--- config.mk ---
export PLATFORM = ihp-sg13g2
export DESIGN_NAME = sync_up_counter_casc
export DESIGN_NICKNAME = d
export VERILOG_FILES = /design/src/rtl/sync_up_counter_casc_pkg.sv /design/src/rtl/sync_up_counter_casc_digit.sv /design/src/rtl/sync_up_counter_casc.sv
export SDC_FILE = /design/constraint.sdc
export NUM_CORES = 1
export LEC_CHECK = 0
export BUFFER_PORTS_ARGS = -buffer_cell sg13g2_buf_2
export CORE_AREA = 20 20 106 109
export CTS_CLUSTER_SIZE = 6
export DETAILED_ROUTE_END_ITERATION = 6
export DIE_AREA = 0 0 126 129
export SYNTH_ARGS = -nofsm -noshare
export SYNTH_HDL_FRONTEND = slang
export SYNTH_SLANG_ARGS = --single-unit
--- constraint.sdc ---
create_clock -name clk -period 1.5 [get_ports clk]
set_input_delay 0.075 -clock clk [delete_from_list [all_inputs] [get_ports clk]]
set_output_delay 0.075 -clock clk [all_outputs]
set_load 0.03 [all_outputs]
--- src/rtl/sync_up_counter_casc_pkg.sv ---
// Shared constants, digit type and load clamping helper for the cascaded up counter.
package sync_up_counter_casc_pkg;
  localparam int unsigned DEF_DIGITS  = 4;
  localparam int unsigned DEF_RADIX   = 10;
  localparam int unsigned DEF_DIGIT_W = 4;
  localparam int unsigned DIGIT_MAX   = DEF_RADIX - 1;

  typedef logic [DEF_DIGIT_W-1:0] digit_t;

  // Out-of-range loaded digits saturate at the largest legal digit.
  function automatic int unsigned clamp_digit(input int unsigned value, input int unsigned radix);
    return (value >= radix) ? radix - 1 : value;
  endfunction
endpackage

--- src/rtl/sync_up_counter_casc_digit.sv ---
// One radix-RADIX digit stage: clear > load > step > hold, with an at-max flag for the carry chain.
module up_counter_digit
  import sync_up_counter_casc_pkg::*;
#(
  parameter int unsigned RADIX   = DEF_RADIX,
  parameter int unsigned DIGIT_W = DEF_DIGIT_W
) (
  input  logic               clk,
  input  logic               rst_n,
  input  logic               step,
  input  logic               clr,
  input  logic               load,
  input  logic [DIGIT_W-1:0] load_digit,
  output logic [DIGIT_W-1:0] digit,
  output logic               at_max
);
  localparam logic [DIGIT_W-1:0] MAX = DIGIT_W'(RADIX - 1);

  logic [DIGIT_W-1:0] digit_q, digit_d;

  always_comb begin
    digit_d = digit_q;
    if (clr) begin
      digit_d = '0;
    end else if (load) begin
      digit_d = DIGIT_W'(clamp_digit(32'(load_digit), RADIX));
    end else if (step) begin
      digit_d = (digit_q == MAX) ? '0 : digit_q + DIGIT_W'(1);
    end
  end

  always_ff @(posedge clk or negedge rst_n) begin
    if (!rst_n) digit_q <= '0;
    else        digit_q <= digit_d;
  end

  assign digit  = digit_q;
  assign at_max = (digit_q == MAX);
endmodule

--- src/rtl/sync_up_counter_casc.sv ---
// Cascaded synchronous up counter: DIGITS digit stages, AND-chained carries, overflow pulse and sticky flag.
module sync_up_counter_casc
  import sync_up_counter_casc_pkg::*;
#(
  parameter int unsigned DIGITS  = DEF_DIGITS,
  parameter int unsigned RADIX   = DEF_RADIX,
  parameter int unsigned DIGIT_W = DEF_DIGIT_W
) (
  input  logic                      clk,
  input  logic                      rst_n,
  input  logic                      en,
  input  logic                      clr,
  input  logic                      load,
  input  logic [DIGITS*DIGIT_W-1:0] load_val,
  output logic [DIGITS*DIGIT_W-1:0] count,
  output logic                      tc,
  output logic                      carry_out,
  output logic                      ovf_pulse,
  output logic                      ovf_sticky,
  input  logic                      ovf_ack
);
  logic [DIGITS-1:0] at_max;
  logic [DIGITS:0]   lower_max;
  logic              wrap;
  logic              ovf_pulse_q, ovf_pulse_d;
  logic              ovf_sticky_q, ovf_sticky_d;

  assign lower_max[0] = 1'b1;

  // A digit steps only when every lower digit is at max in the same cycle.
  for (genvar gi = 0; gi < DIGITS; gi++) begin : g_digit
    assign lower_max[gi+1] = lower_max[gi] & at_max[gi];

    up_counter_digit #(
      .RADIX   (RADIX),
      .DIGIT_W (DIGIT_W)
    ) u_digit (
      .clk        (clk),
      .rst_n      (rst_n),
      .step       (en & lower_max[gi]),
      .clr        (clr),
      .load       (load),
      .load_digit (load_val[gi*DIGIT_W +: DIGIT_W]),
      .digit      (count[gi*DIGIT_W +: DIGIT_W]),
      .at_max     (at_max[gi])
    );
  end

  assign tc        = lower_max[DIGITS];
  assign wrap      = tc & en & ~clr & ~load;
  assign carry_out = wrap;

  always_comb begin
    ovf_pulse_d  = wrap;
    ovf_sticky_d = ovf_sticky_q;
    if (wrap)         ovf_sticky_d = 1'b1;
    else if (ovf_ack) ovf_sticky_d = 1'b0;
  end

  always_ff @(posedge clk or negedge rst_n) begin
    if (!rst_n) begin
      ovf_pulse_q  <= 1'b0;
      ovf_sticky_q <= 1'b0;
    end else begin
      ovf_pulse_q  <= ovf_pulse_d;
      ovf_sticky_q <= ovf_sticky_d;
    end
  end

  assign ovf_pulse  = ovf_pulse_q;
  assign ovf_sticky = ovf_sticky_q;
endmodule

==> results by group, run 1 <==
Clocking
  • Clock Root Buffer: buf_4
  • Post-CTS Setup Inserts: 0
  • Post-CTS Resized: 0
  • Htree depth: 2
  • Clock sink count: 18
  • CTS tree: built
  • Clk buf depth: 2
  • Number of hold buffers added after cts: 0
  • Skew-Pair Late Insertion Delay: around 0.19 ns
  • Clock slew at reported path FFs: ~0.04 ns
  • CTS Buf Count: 5

Route
  • Via density: between 5 and 6
  • WL Metal4: between 90 and 100 microns
  • Wl on Metal2: 2.45 mm
  • Drt wl/cell: 24.7 microns
  • Via count: approximately 1200
  • Detail Route Antenna Nets: 0
  • Starting DRT DRC Count: 45
  • Remaining DRCs: 0
  • Wire length on Metal3: ~2.3 mm
  • TritonRoute pass-1 iters: 4
  • Routed WL: 4.84 mm
  • Uppermost routed layer: Metal4

Floorplanning
  • # IOs: 42
  • # Taps: 0
  • Initial Utilization: between 30% and 40%
  • Core ar.: around 7100 sq um
  • Die H: 129 microns
  • Die Wd: approximately 130 microns
  • Row count: 22
  • Die Area: 16300 sq um

Timing
  • Slew Viols, Final: 0
  • Final TNS setup: 0 ns
  • Slew headroom: roughly 90%
  • Fmax: 756 MHz
  • Final worst-path cycle share: between 80% and 90%
  • Final hold vios: 0
  • Post-layout min period: between 1 and 1.5 ns
  • Worst Max-Slew Pin Slew: approximately 0.26 ns
  • Max-fanout violation count: 0
  • Clock skew: about 0.0041 ns
  • RSZ-0062 raised after global routing: false
  • Setup-failing EPs final: 0

Logic synthesis
  • Post-synthesis instance total: roughly 150
  • Post-synthesis compound-gate area fraction: 17.6%
  • Largest family of logic cells by synthesized area: simple AND/OR/NAND/NOR gates
  • Post-synthesis simple-gate area fraction: approximately a third
  • Register bit total from synthesis: 18
  • Mux share of post-synthesis cell area: 1.70%
  • Mapped Area: between 2000 and 2500 sq um
  • Post-synthesis sequential area ratio: just over 40%
  • Warnings, synthesis: 1
  • Synth cell types: 26
  • Avg Cell Area, Syn: around 15 sq um
  • Syn_nets: 167
  • Xor and xnor fraction of the mapped netlist area: between 3 and 4%

Setup path
  • Critical path's largest stage delay: 0.22 ns
  • Worst Path Arrival: roughly 1.3 ns
  • Cell Chain, Critical Path: nand2b_2 -> nor4_2 -> and4_1 -> and3_1 -> buf_2
  • Setup crit end kind: output port
  • Crit path max fanout: 6
  • WP data required: between 1 and 1.5 ns
  • Crit start category: flip-flop
  • Crit Path Category: reg2out
  • Crit-path slowest cell: nor4_2

Final layout
  • Ant. Diodes: 0
  • Share of cells above drive strength 1: a little over a quarter
  • Final #Nets: 218
  • Synth-to-Final Area Change: 22.4%

Global routing
  • Antenna violations before repair: 0
  • Vias in the first global route: ~1200
  • GR Overflow Total: 0
  • Largest net degree at the start of global routing: 9
  • All-Layer GR Usage: between 4 and 5%
  • First-pass GRT wire length: approximately 7.3 mm

Worst hold path
  • Worst hold path class: in2reg

Run
  • # Max-Cap Violations: 0

Power
  • Worst IR Drop VDD: about 2500 uV
  • Pwr per Cell Area: 419 nW/um^2
  • Tot Pwr: about 0.0011 W
  • Leakage: 290 nW

Place
  • GP Congestion: between 0.5 and 0.6
  • Post-DP HPWL: 3.91 mm
  • IO buf count: 41

Status
  • Outcome: complete, no violations
placed cells by master, fill, tap and decap left out, drive strengths merged:
| cell type | n |
|---|---|
| or2 | 1 |
| nor4 | 6 |
| nand4 | 2 |
| nand2b | 11 |
| a21oi | 5 |
| or3 | 1 |
| o21ai | 17 |
| a21o | 3 |
| nor3 | 10 |
| and3 | 2 |
| xnor2 | 5 |
| nand3 | 4 |
| buf | 52 |
| dfrbpq | 18 |
| nor2b | 4 |
| and2 | 5 |
| nand2 | 5 |
| nor2 | 14 |
| and4 | 1 |
| a22oi | 2 |
| nand3b | 4 |
| a221oi | 8 |
| mux2 | 2 |
| inv | 14 |
flip-flops by register name, indices dropped and copies added (netlist names):
| signal | cells |
|---|---|
| g_digit.u_digit.digit | 16 |
| ovf_pulse | 1 |
| ovf_sticky | 1 |
cell families after synthesis:
logic type             after synthesis
XOR/XNOR                             5
buffers and inverters               15
multiplexers                         2
AO/OA/AOI/OAI                       35
flip-flops                          18
AND/OR/NAND/NOR                     70
final timing paths:
check | endpoint | from | depth (start not counted) | slack, ns
max | carry_out | g_digit[1].u_digit.digit[2] | 5 | 0.18
min | g_digit[3].u_digit.digit[2] | load_val[14] | 3 | 0.05
max reg2reg | g_digit[2].u_digit.digit[1] | g_digit[0].u_digit.digit[0] | 5 | 0.33
min reg2reg | ovf_sticky | ovf_sticky | 2 | 0.30
max in group asynchronous | ovf_sticky | rst_n | 2 | 1.13
min in group asynchronous | g_digit[2].u_digit.digit[0] | rst_n | 1 | 0.07
layer usage:
metal	up-vias	track usage [%]
Metal2	517	10.2
Metal3	17	7.05
Metal1	637	-
Metal4	0	0
Metal5	-	0
Yosys cell counts:
| library cell | count | area share [%] |
|---|---|---|
| o21ai_1 | 17 | 7.2 |
| and4_1 | 1 | 0.68 |
| nor2_1 | 14 | 4.8 |
| or3_1 | 1 | 0.59 |
| buf_1 | 3 | 1.0 |
| nand2b_1 | 8 | 3.4 |
| nor4_2 | 2 | 2.0 |
| nand3_1 | 4 | 1.7 |
| a21o_1 | 3 | 1.8 |
| a22oi_1 | 2 | 1.0 |
| nand3b_1 | 4 | 2.4 |
| and3_1 | 2 | 1.2 |
| and2_1 | 5 | 2.1 |
| nand4_1 | 2 | 1.0 |
| mux2_1 | 2 | 1.7 |
| inv_1 | 12 | 3.1 |
| or2_1 | 1 | 0.42 |
| nand2_1 | 5 | 1.7 |
| nor3_1 | 10 | 4.2 |
| nand2b_2 | 3 | 2.0 |
| nor2b_1 | 4 | 1.7 |
| nor4_1 | 4 | 2.0 |
| dfrbpq_1 | 18 | 41 |
| a221oi_1 | 8 | 5.4 |
| xnor2_1 | 5 | 3.4 |
| a21oi_1 | 5 | 2.1 |
worst max-delay path: cells and delay by family (launching register included):
kind,cells,cell delay (ns)
buffers and inverters,1,0.12
DFF,1,0.21
and+or+nand+nor,4,0.73
where the power goes:
| part | switching, W | internal (W) |
|---|---|---|
| clock | 0.000113 | 0.000126 |
| combinational | 0.0000917 | 0.0000660 |
| sequential | 0.0000230 | 0.000676 |
| total | 0.000228 | 0.000869 |
metrics by stage:
stage	worst slack [ns]	instances	util, %	hold WS, ns	instance area, sq um
2_1_floorplan	0.134	145	-	0.136	2140
3_3_place_gp	0.397	189	35.6	0.250	2530
3_5_place_dp	0.360	189	35.6	0.248	2530
4_1_cts	0.152	196	36.8	0.0481	2620
5_1_grt	0.0609	196	36.8	0.0458	2620
6_report	0.177	196	36.8	0.0547	2620
layout make-up:
cell class                      instances  area (sq um)
Sequential cell                        18           882
Timing Repair Buffer                   47           417
Clock buffer                            5          72.6
Fill cell                             476          4490
Inverter                               12          65.3
Multi-Input combinational cell        112          1170
Clock inverter                          2          10.9
Power figures use the tool's default switching activity.
==> inputs of run 2 (changes only) <==
CORE_AREA = 20 20 122 95   (was 20 20 106 109)
DIE_AREA = 0 0 142 115   (was 0 0 126 129)
clock period = 1.2 ns   (was 1.5 ns; I/O delays follow)
==> run 2 against run 1 <==
  * Hold slack got worse by 0.027 ns
  * Die area is 0.47% higher
  * Combinational power increased by 44%
  * Count of clock-buffer cells in the layout rose by 1
  * Sequential power is 24% higher
  * First-iteration DRC count is 91% higher
  * Total power is 29% higher
  * Worst setup slack lost 0.15 ns
  * Sequential share of layout area fell by 1.7 points
  * Cell count increased by 9.7%
  * Clock power grew 33%
  * Critical path type unchanged
  * Critical endpoint unchanged
==> results by group, run 2 (synthesis results as in run 1) <==
Clocking
  • Clock Root Buffer: buf_4
  • Clk buf depth: 2
  • CTS tree: built
  • Skew-Pair Late Insertion Delay: ~0.19 ns
  • Clock slew at reported path FFs: around 0.04 ns
  • CTS Buf Count: 5
  • Number of hold buffers added after cts: 0
  • Clock sink count: 18
  • Htree depth: 2

Final layout
  • Ant. Diodes: 0
  • Synth-to-Final Area Change: 31.2%
  • Max reg flops: 16
  • Fillers: slightly below 500
  • Final #Nets: roughly 240
  • Share of cells above drive strength 1: 30.7%
  • Fin util: 38.4%
  • Sequential cell area: 896 sq um
  • Commonest non-fill, non-tap cell in the layout: buf_2
  • Area of the multi-input gates: roughly 1200 sq um
  • Non-filler cells in the finished layout: ~220
  • Most frequent cells in the layout: 42 x buf_2, 23 x buf_1, 17 x o21ai_1, 14 x inv_1, 13 x nor2_1

Global routing
  • Antenna violations before repair: 0
  • Largest net degree at the start of global routing: 9
  • Vias in the first global route: around 1400
  • All-Layer GR Usage: 4.59%
  • GR Overflow Total: 0
  • First-pass GRT wire length: 8.29 mm

Power
  • Pwr per Cell Area: a little over 500 nW/um^2
  • Leakage: roughly 290 nW
  • Tot Pwr: about 0.0014 W
  • Worst IR Drop VDD: around 5000 uV
  • Sequential share of power: slightly above 60%
  • Switch share: a little over a fifth
  • Internal power: between 0.001 and 0.0015 W
  • Combinational share of power: between 10% and 20%
  • Clock Power Share: about 22%
  • Switching power: roughly 0.0003 W

Setup path
  • Crit Path Category: reg2out
  • R2R setup slack: about 0.06 ns
  • Crit start category: flip-flop
  • Worst Path Arrival: between 1 and 1.5 ns
  • Crit path max fanout: 5
  • Setup crit end kind: output port
  • WP data required: between 1 and 1.5 ns

Timing
  • RSZ-0062 raised after global routing: true
  • Final hold vios: 0
  • Slew Viols, Final: 0
  • Max-fanout violation count: 0
  • Fmax: about 850 MHz
  • Worst Max-Slew Pin Slew: ~0.23 ns
  • Clock skew: ~0.0030 ns
  • Final worst-path cycle share: 98.0%
  • Setup-failing EPs final: 0
  • Post-layout min period: about 1.2 ns
  • Slew headroom: 90.7%

Floorplanning
  • # IOs: 42
  • # Taps: 0
  • Row count: 19
  • Die Wd: about 140 microns
  • Die Area: 16300 sq um
  • Core ar.: around 7300 sq um
  • Initial Utilization: between 20% and 30%
  • Die H: 115 microns

Route
  • TritonRoute pass-1 iters: 4
  • Routed WL: 5.47 mm
  • WL Metal4: ~60 microns
  • Drt wl/cell: approximately 25 microns
  • Via count: 1276
  • Starting DRT DRC Count: 86
  • Via density: 5.93
  • Wl on Metal2: 2.76 mm
  • Wire length on Metal3: 2.65 mm
  • Detail Route Antenna Nets: 0
  • Remaining DRCs: 0

Status
  • Outcome: complete, no violations

Place
  • Post-DP HPWL: about 4.3 mm
  • IO buf count: approximately 40
  • GP Congestion: between 0.5 and 0.6
  • Placed insts: 195

Run
  • # Max-Cap Violations: 0

Worst hold path
  • Worst hold path class: in2reg
==> run 2: layout make-up <==
type	instances	share of cell area (%)
clock buffer	6	2.85
clock inverter	2	0.388
inverter	12	2.33
multi-input combinational	112	42.4
sequential	18	32.0
timing repair buffer	65	20.1
==> run 2: repair_timing <==
item	4_1_cts	5_1_grt
resized for setup	1	4
pin swaps	2	2
setup buffers	9	3
setup endpoints to repair	1	8
==> run 2: worst paths after layout <==
kind                                              from                     endpoint  cells after the start
max                        g_digit[1].u_digit.digit[2]                    carry_out                      5
min                                                clr  g_digit[2].u_digit.digit[0]                      2
max reg2reg                g_digit[1].u_digit.digit[2]  g_digit[3].u_digit.digit[0]                      7
min reg2reg                                 ovf_sticky                   ovf_sticky                      2
max in group asynchronous                        rst_n  g_digit[1].u_digit.digit[1]                      2
min in group asynchronous                        rst_n                    ovf_pulse                      1
==> run 2: power by group through the flow <==
stage / sequential (W) / clock [W] / combinational (W)
6_report: 0.000870 / 0.000318 / 0.000228
3_5_place_dp: 0.000884 / 0 / 0.000213
2_1_floorplan: 0.000911 / 0 / 0.0000881
4_1_cts: 0.000870 / 0.000321 / 0.000227
3_3_place_gp: 0.000884 / 0 / 0.000212
5_1_grt: 0.000872 / 0.000349 / 0.000251
==> run 2: per-layer routing <==
metal / vias up / track usage (%) / share of wire (%)
Metal1: 675 / - / -
Metal4: 0 / 0 / 1.1
Metal3: 8 / 8.15 / 48
Metal2: 593 / 10.5 / 51
Metal5: - / 0 / 0
==> run 2: worst max-delay path, cell delays in order, from the launching register on <==
cell	delay [ns]
dfrbpq_2	0.20
nand2b_2	0.12
nor4_2	0.15
and4_2	0.22
and3_2	0.15
buf_8	0.09
==> run 2: per-stage QoR <==
| step | hold WS [ns] | instance area (sq um) | setup WS, ns | setup TNS, ns |
|---|---|---|---|---|
| 2_1_floorplan | 0.121 | 2160 | -0.0360 | -0.0360 |
| 3_3_place_gp | 0.230 | 2600 | 0.124 | 0 |
| 3_5_place_dp | 0.232 | 2600 | 0.0921 | 0 |
| 4_1_cts | 0.0312 | 2760 | 0.0179 | 0 |
| 5_1_grt | 0.0438 | 2810 | -0.0218 | -0.0396 |
| 6_report | 0.0273 | 2810 | 0.0240 | 0 |
==> inputs of run 3 (changes only) <==
RECOVER_POWER = 25   (was unset)
==> run 3 against run 2 <==
  * Flip-flop and latch count is the same
  * Cell count stayed put
  * First-iteration DRC count is the same
  * Via count hardly changed
  * Non-clock buffer count is the same
  * Register-to-register slack about the same
  * Routed wire length hardly changed
  * Total power about the same
  * Maximum frequency stayed put
  * Combinational power is essentially flat
  * Critical path type unchanged
  * Largest power group unchanged
==> results by group, run 3 (synthesis results as in run 1) <==
Place
  • Post-DP HPWL: about 4.3 mm
  • IO buf count: 41
  • Placement Setup Slack: 0.0921 ns
  • GP Congestion: about 0.50
  • Placed insts: roughly 200

Run
  • # Max-Cap Violations: 0

Global routing
  • Largest net degree at the start of global routing: 9
  • Metal4 usage: 0%
  • Vias in the first global route: 1413
  • First-pass GRT wire length: ~8.3 mm
  • Metal2 Use GR: between 10% and 20%
  • Grt peak-use layer: Metal2
  • Grt Metal3 use: under 10%
  • All-Layer GR Usage: ~4.6%
  • GR Overflow Total: 0
  • Antenna violations before repair: 0

Floorplanning
  • Die Area: between 15000 and 20000 sq um
  • # Taps: 0
  • Row count: 19
  • # IOs: 42
  • Initial Utilization: around 30%
  • Die H: approximately 120 microns
  • Die Wd: roughly 140 microns
  • Core ar.: between 7000 and 8000 sq um

Final layout
  • Synth-to-Final Area Change: 31.2%
  • Commonest non-fill, non-tap cell in the layout: buf_2
  • Max reg flops: 16
  • Final #Nets: roughly 240
  • Share of cells above drive strength 1: between 30% and 40%
  • Most frequent cells in the layout: 41 x buf_2, 24 x buf_1, 17 x o21ai_1, 14 x inv_1, 13 x nor2_1
  • Non-filler cells in the finished layout: between 200 and 250
  • Ant. Diodes: 0

Setup path
  • Delay-heaviest family, CP: simple AND/OR/NAND/NOR gates
  • Crit Path Category: reg2out
  • Critical path's largest stage delay: 0.22 ns
  • Worst reg2reg endpoint: g_digit[3].u_digit.digit[0]
  • R2R setup slack: around 0.060 ns
  • Worst Path Arrival: about 1.1 ns
  • Cell Chain, Critical Path: nand2b_2 -> nor4_2 -> and4_2 -> and3_2 -> buf_8
  • Crit-path slowest cell: and4_2
  • Worst path depth: 5
  • R2r startpoint: g_digit[1].u_digit.digit[2]
  • R2r worst-path depth: 7
  • Crit path max fanout: 5
  • WP data required: approximately 1.1 ns
  • Setup crit end kind: output port
  • Crit start category: flip-flop
  • WP buf/inv: 1

Route
  • Detail Route Antenna Nets: 0
  • Wl on Metal2: between 2 and 3 mm
  • WL Metal4: 60 microns
  • Starting DRT DRC Count: 86
  • Wire length on Metal3: 2.65 mm
  • Remaining DRCs: 0
  • TritonRoute pass-1 iters: 4
  • Via density: around 5.9
  • Drt wl/cell: around 25 microns
  • Routed WL: ~5.5 mm
  • Via count: around 1300

Status
  • Outcome: complete, no violations

Timing
  • Max-fanout violation count: 0
  • Setup-failing EPs final: 0
  • WHS: between 0.02 and 0.03 ns
  • Slew Viols, Final: 0
  • RSZ-0062 raised after global routing: true
  • Final hold vios: 0
  • Slew headroom: between 90% and 100%
  • Worst Max-Slew Pin Slew: 0.233 ns
  • Final worst-path cycle share: between 90% and 100%
  • Final worst slack: approximately 0.024 ns
  • Clock skew: between 0.002 and 0.003 ns
  • Post-layout min period: about 1.2 ns
  • Fmax: between 800 and 900 MHz

Clocking
  • Number of hold buffers added after cts: 0
  • Skew-Pair Late Insertion Delay: 0.19 ns
  • CTS tree: built
  • Clk buf depth: 2
  • Clock Root Buffer: buf_4
  • Clock sink count: 18
  • CTS Buf Count: 5
  • Clock slew at reported path FFs: roughly 0.04 ns
  • Htree depth: 2

Worst hold path
  • Hold EP: g_digit[2].u_digit.digit[0]
  • Hold path start: clr
  • Min-Delay Path Depth: 2
  • Worst hold path class: in2reg

Power
  • Worst IR Drop VDD: ~5100 uV
  • Pwr per Cell Area: a little over 500 nW/um^2
  • Leakage: about 290 nW
[run 3: cell count changes in the layout (fill, tap and decap cells not counted)]
| cell | before | now |
|---|---|---|
| buf_2 | 42 | 41 |
| buf_1 | 23 | 24 |
[run 3: final cells by class]
cell class / instances / area (sq um)
Inverter: 12 / 65.3
Clock inverter: 2 / 10.9
Sequential cell: 18 / 896
Timing Repair Buffer: 65 / 562
Clock buffer: 6 / 79.8
Fill cell: 484 / 4510
Multi-Input combinational cell: 112 / 1190
[run 3: timing repair]
item,4_1_cts,5_1_grt
setup endpoints to repair,1,8
gates resized for setup,1,4
setup buffers,9,3
pin swaps,2,2
[run 3: routing by layer]
layer   vias up  part of all wire, %
Metal5        -                    0
Metal4        0                  1.1
Metal3        8                   48
Metal2      594                   50
Metal1      675                    -
[run 3: worst max-delay path by stage]
stage | start | to | slack, ns
6_report | g_digit[1].u_digit.digit[2] | carry_out | 0.02
5_1_grt | g_digit[1].u_digit.digit[2] | carry_out | -0.02
4_1_cts | g_digit[2].u_digit.digit[2] | carry_out | 0.02
3_5_place_dp | g_digit[2].u_digit.digit[2] | ovf_sticky | 0.09
3_3_place_gp | g_digit[1].u_digit.digit[1] | ovf_sticky | 0.12
2_1_floorplan | g_digit[1].u_digit.digit[1] | ovf_sticky | -0.04
[run 3: per-stage QoR]
stage | cell area (sq um) | TNS, ns | power [W] | util [%]
global placement | 2600 | 0 | 0.00110 | 35.6
CTS | 2760 | 0 | 0.00142 | 37.8
global route | 2800 | -0.0396 | 0.00147 | 38.4
finish | 2800 | 0 | 0.00142 | 38.4
detailed placement | 2600 | 0 | 0.00110 | 35.6
floorplan | 2160 | -0.0360 | 0.000999 | -
[run 3: power breakdown]
part	switching [W]	internal, W
clock	0.000150	0.000168
combinational	0.000136	0.0000919
sequential	0.0000195	0.000850
total	0.000306	0.00111
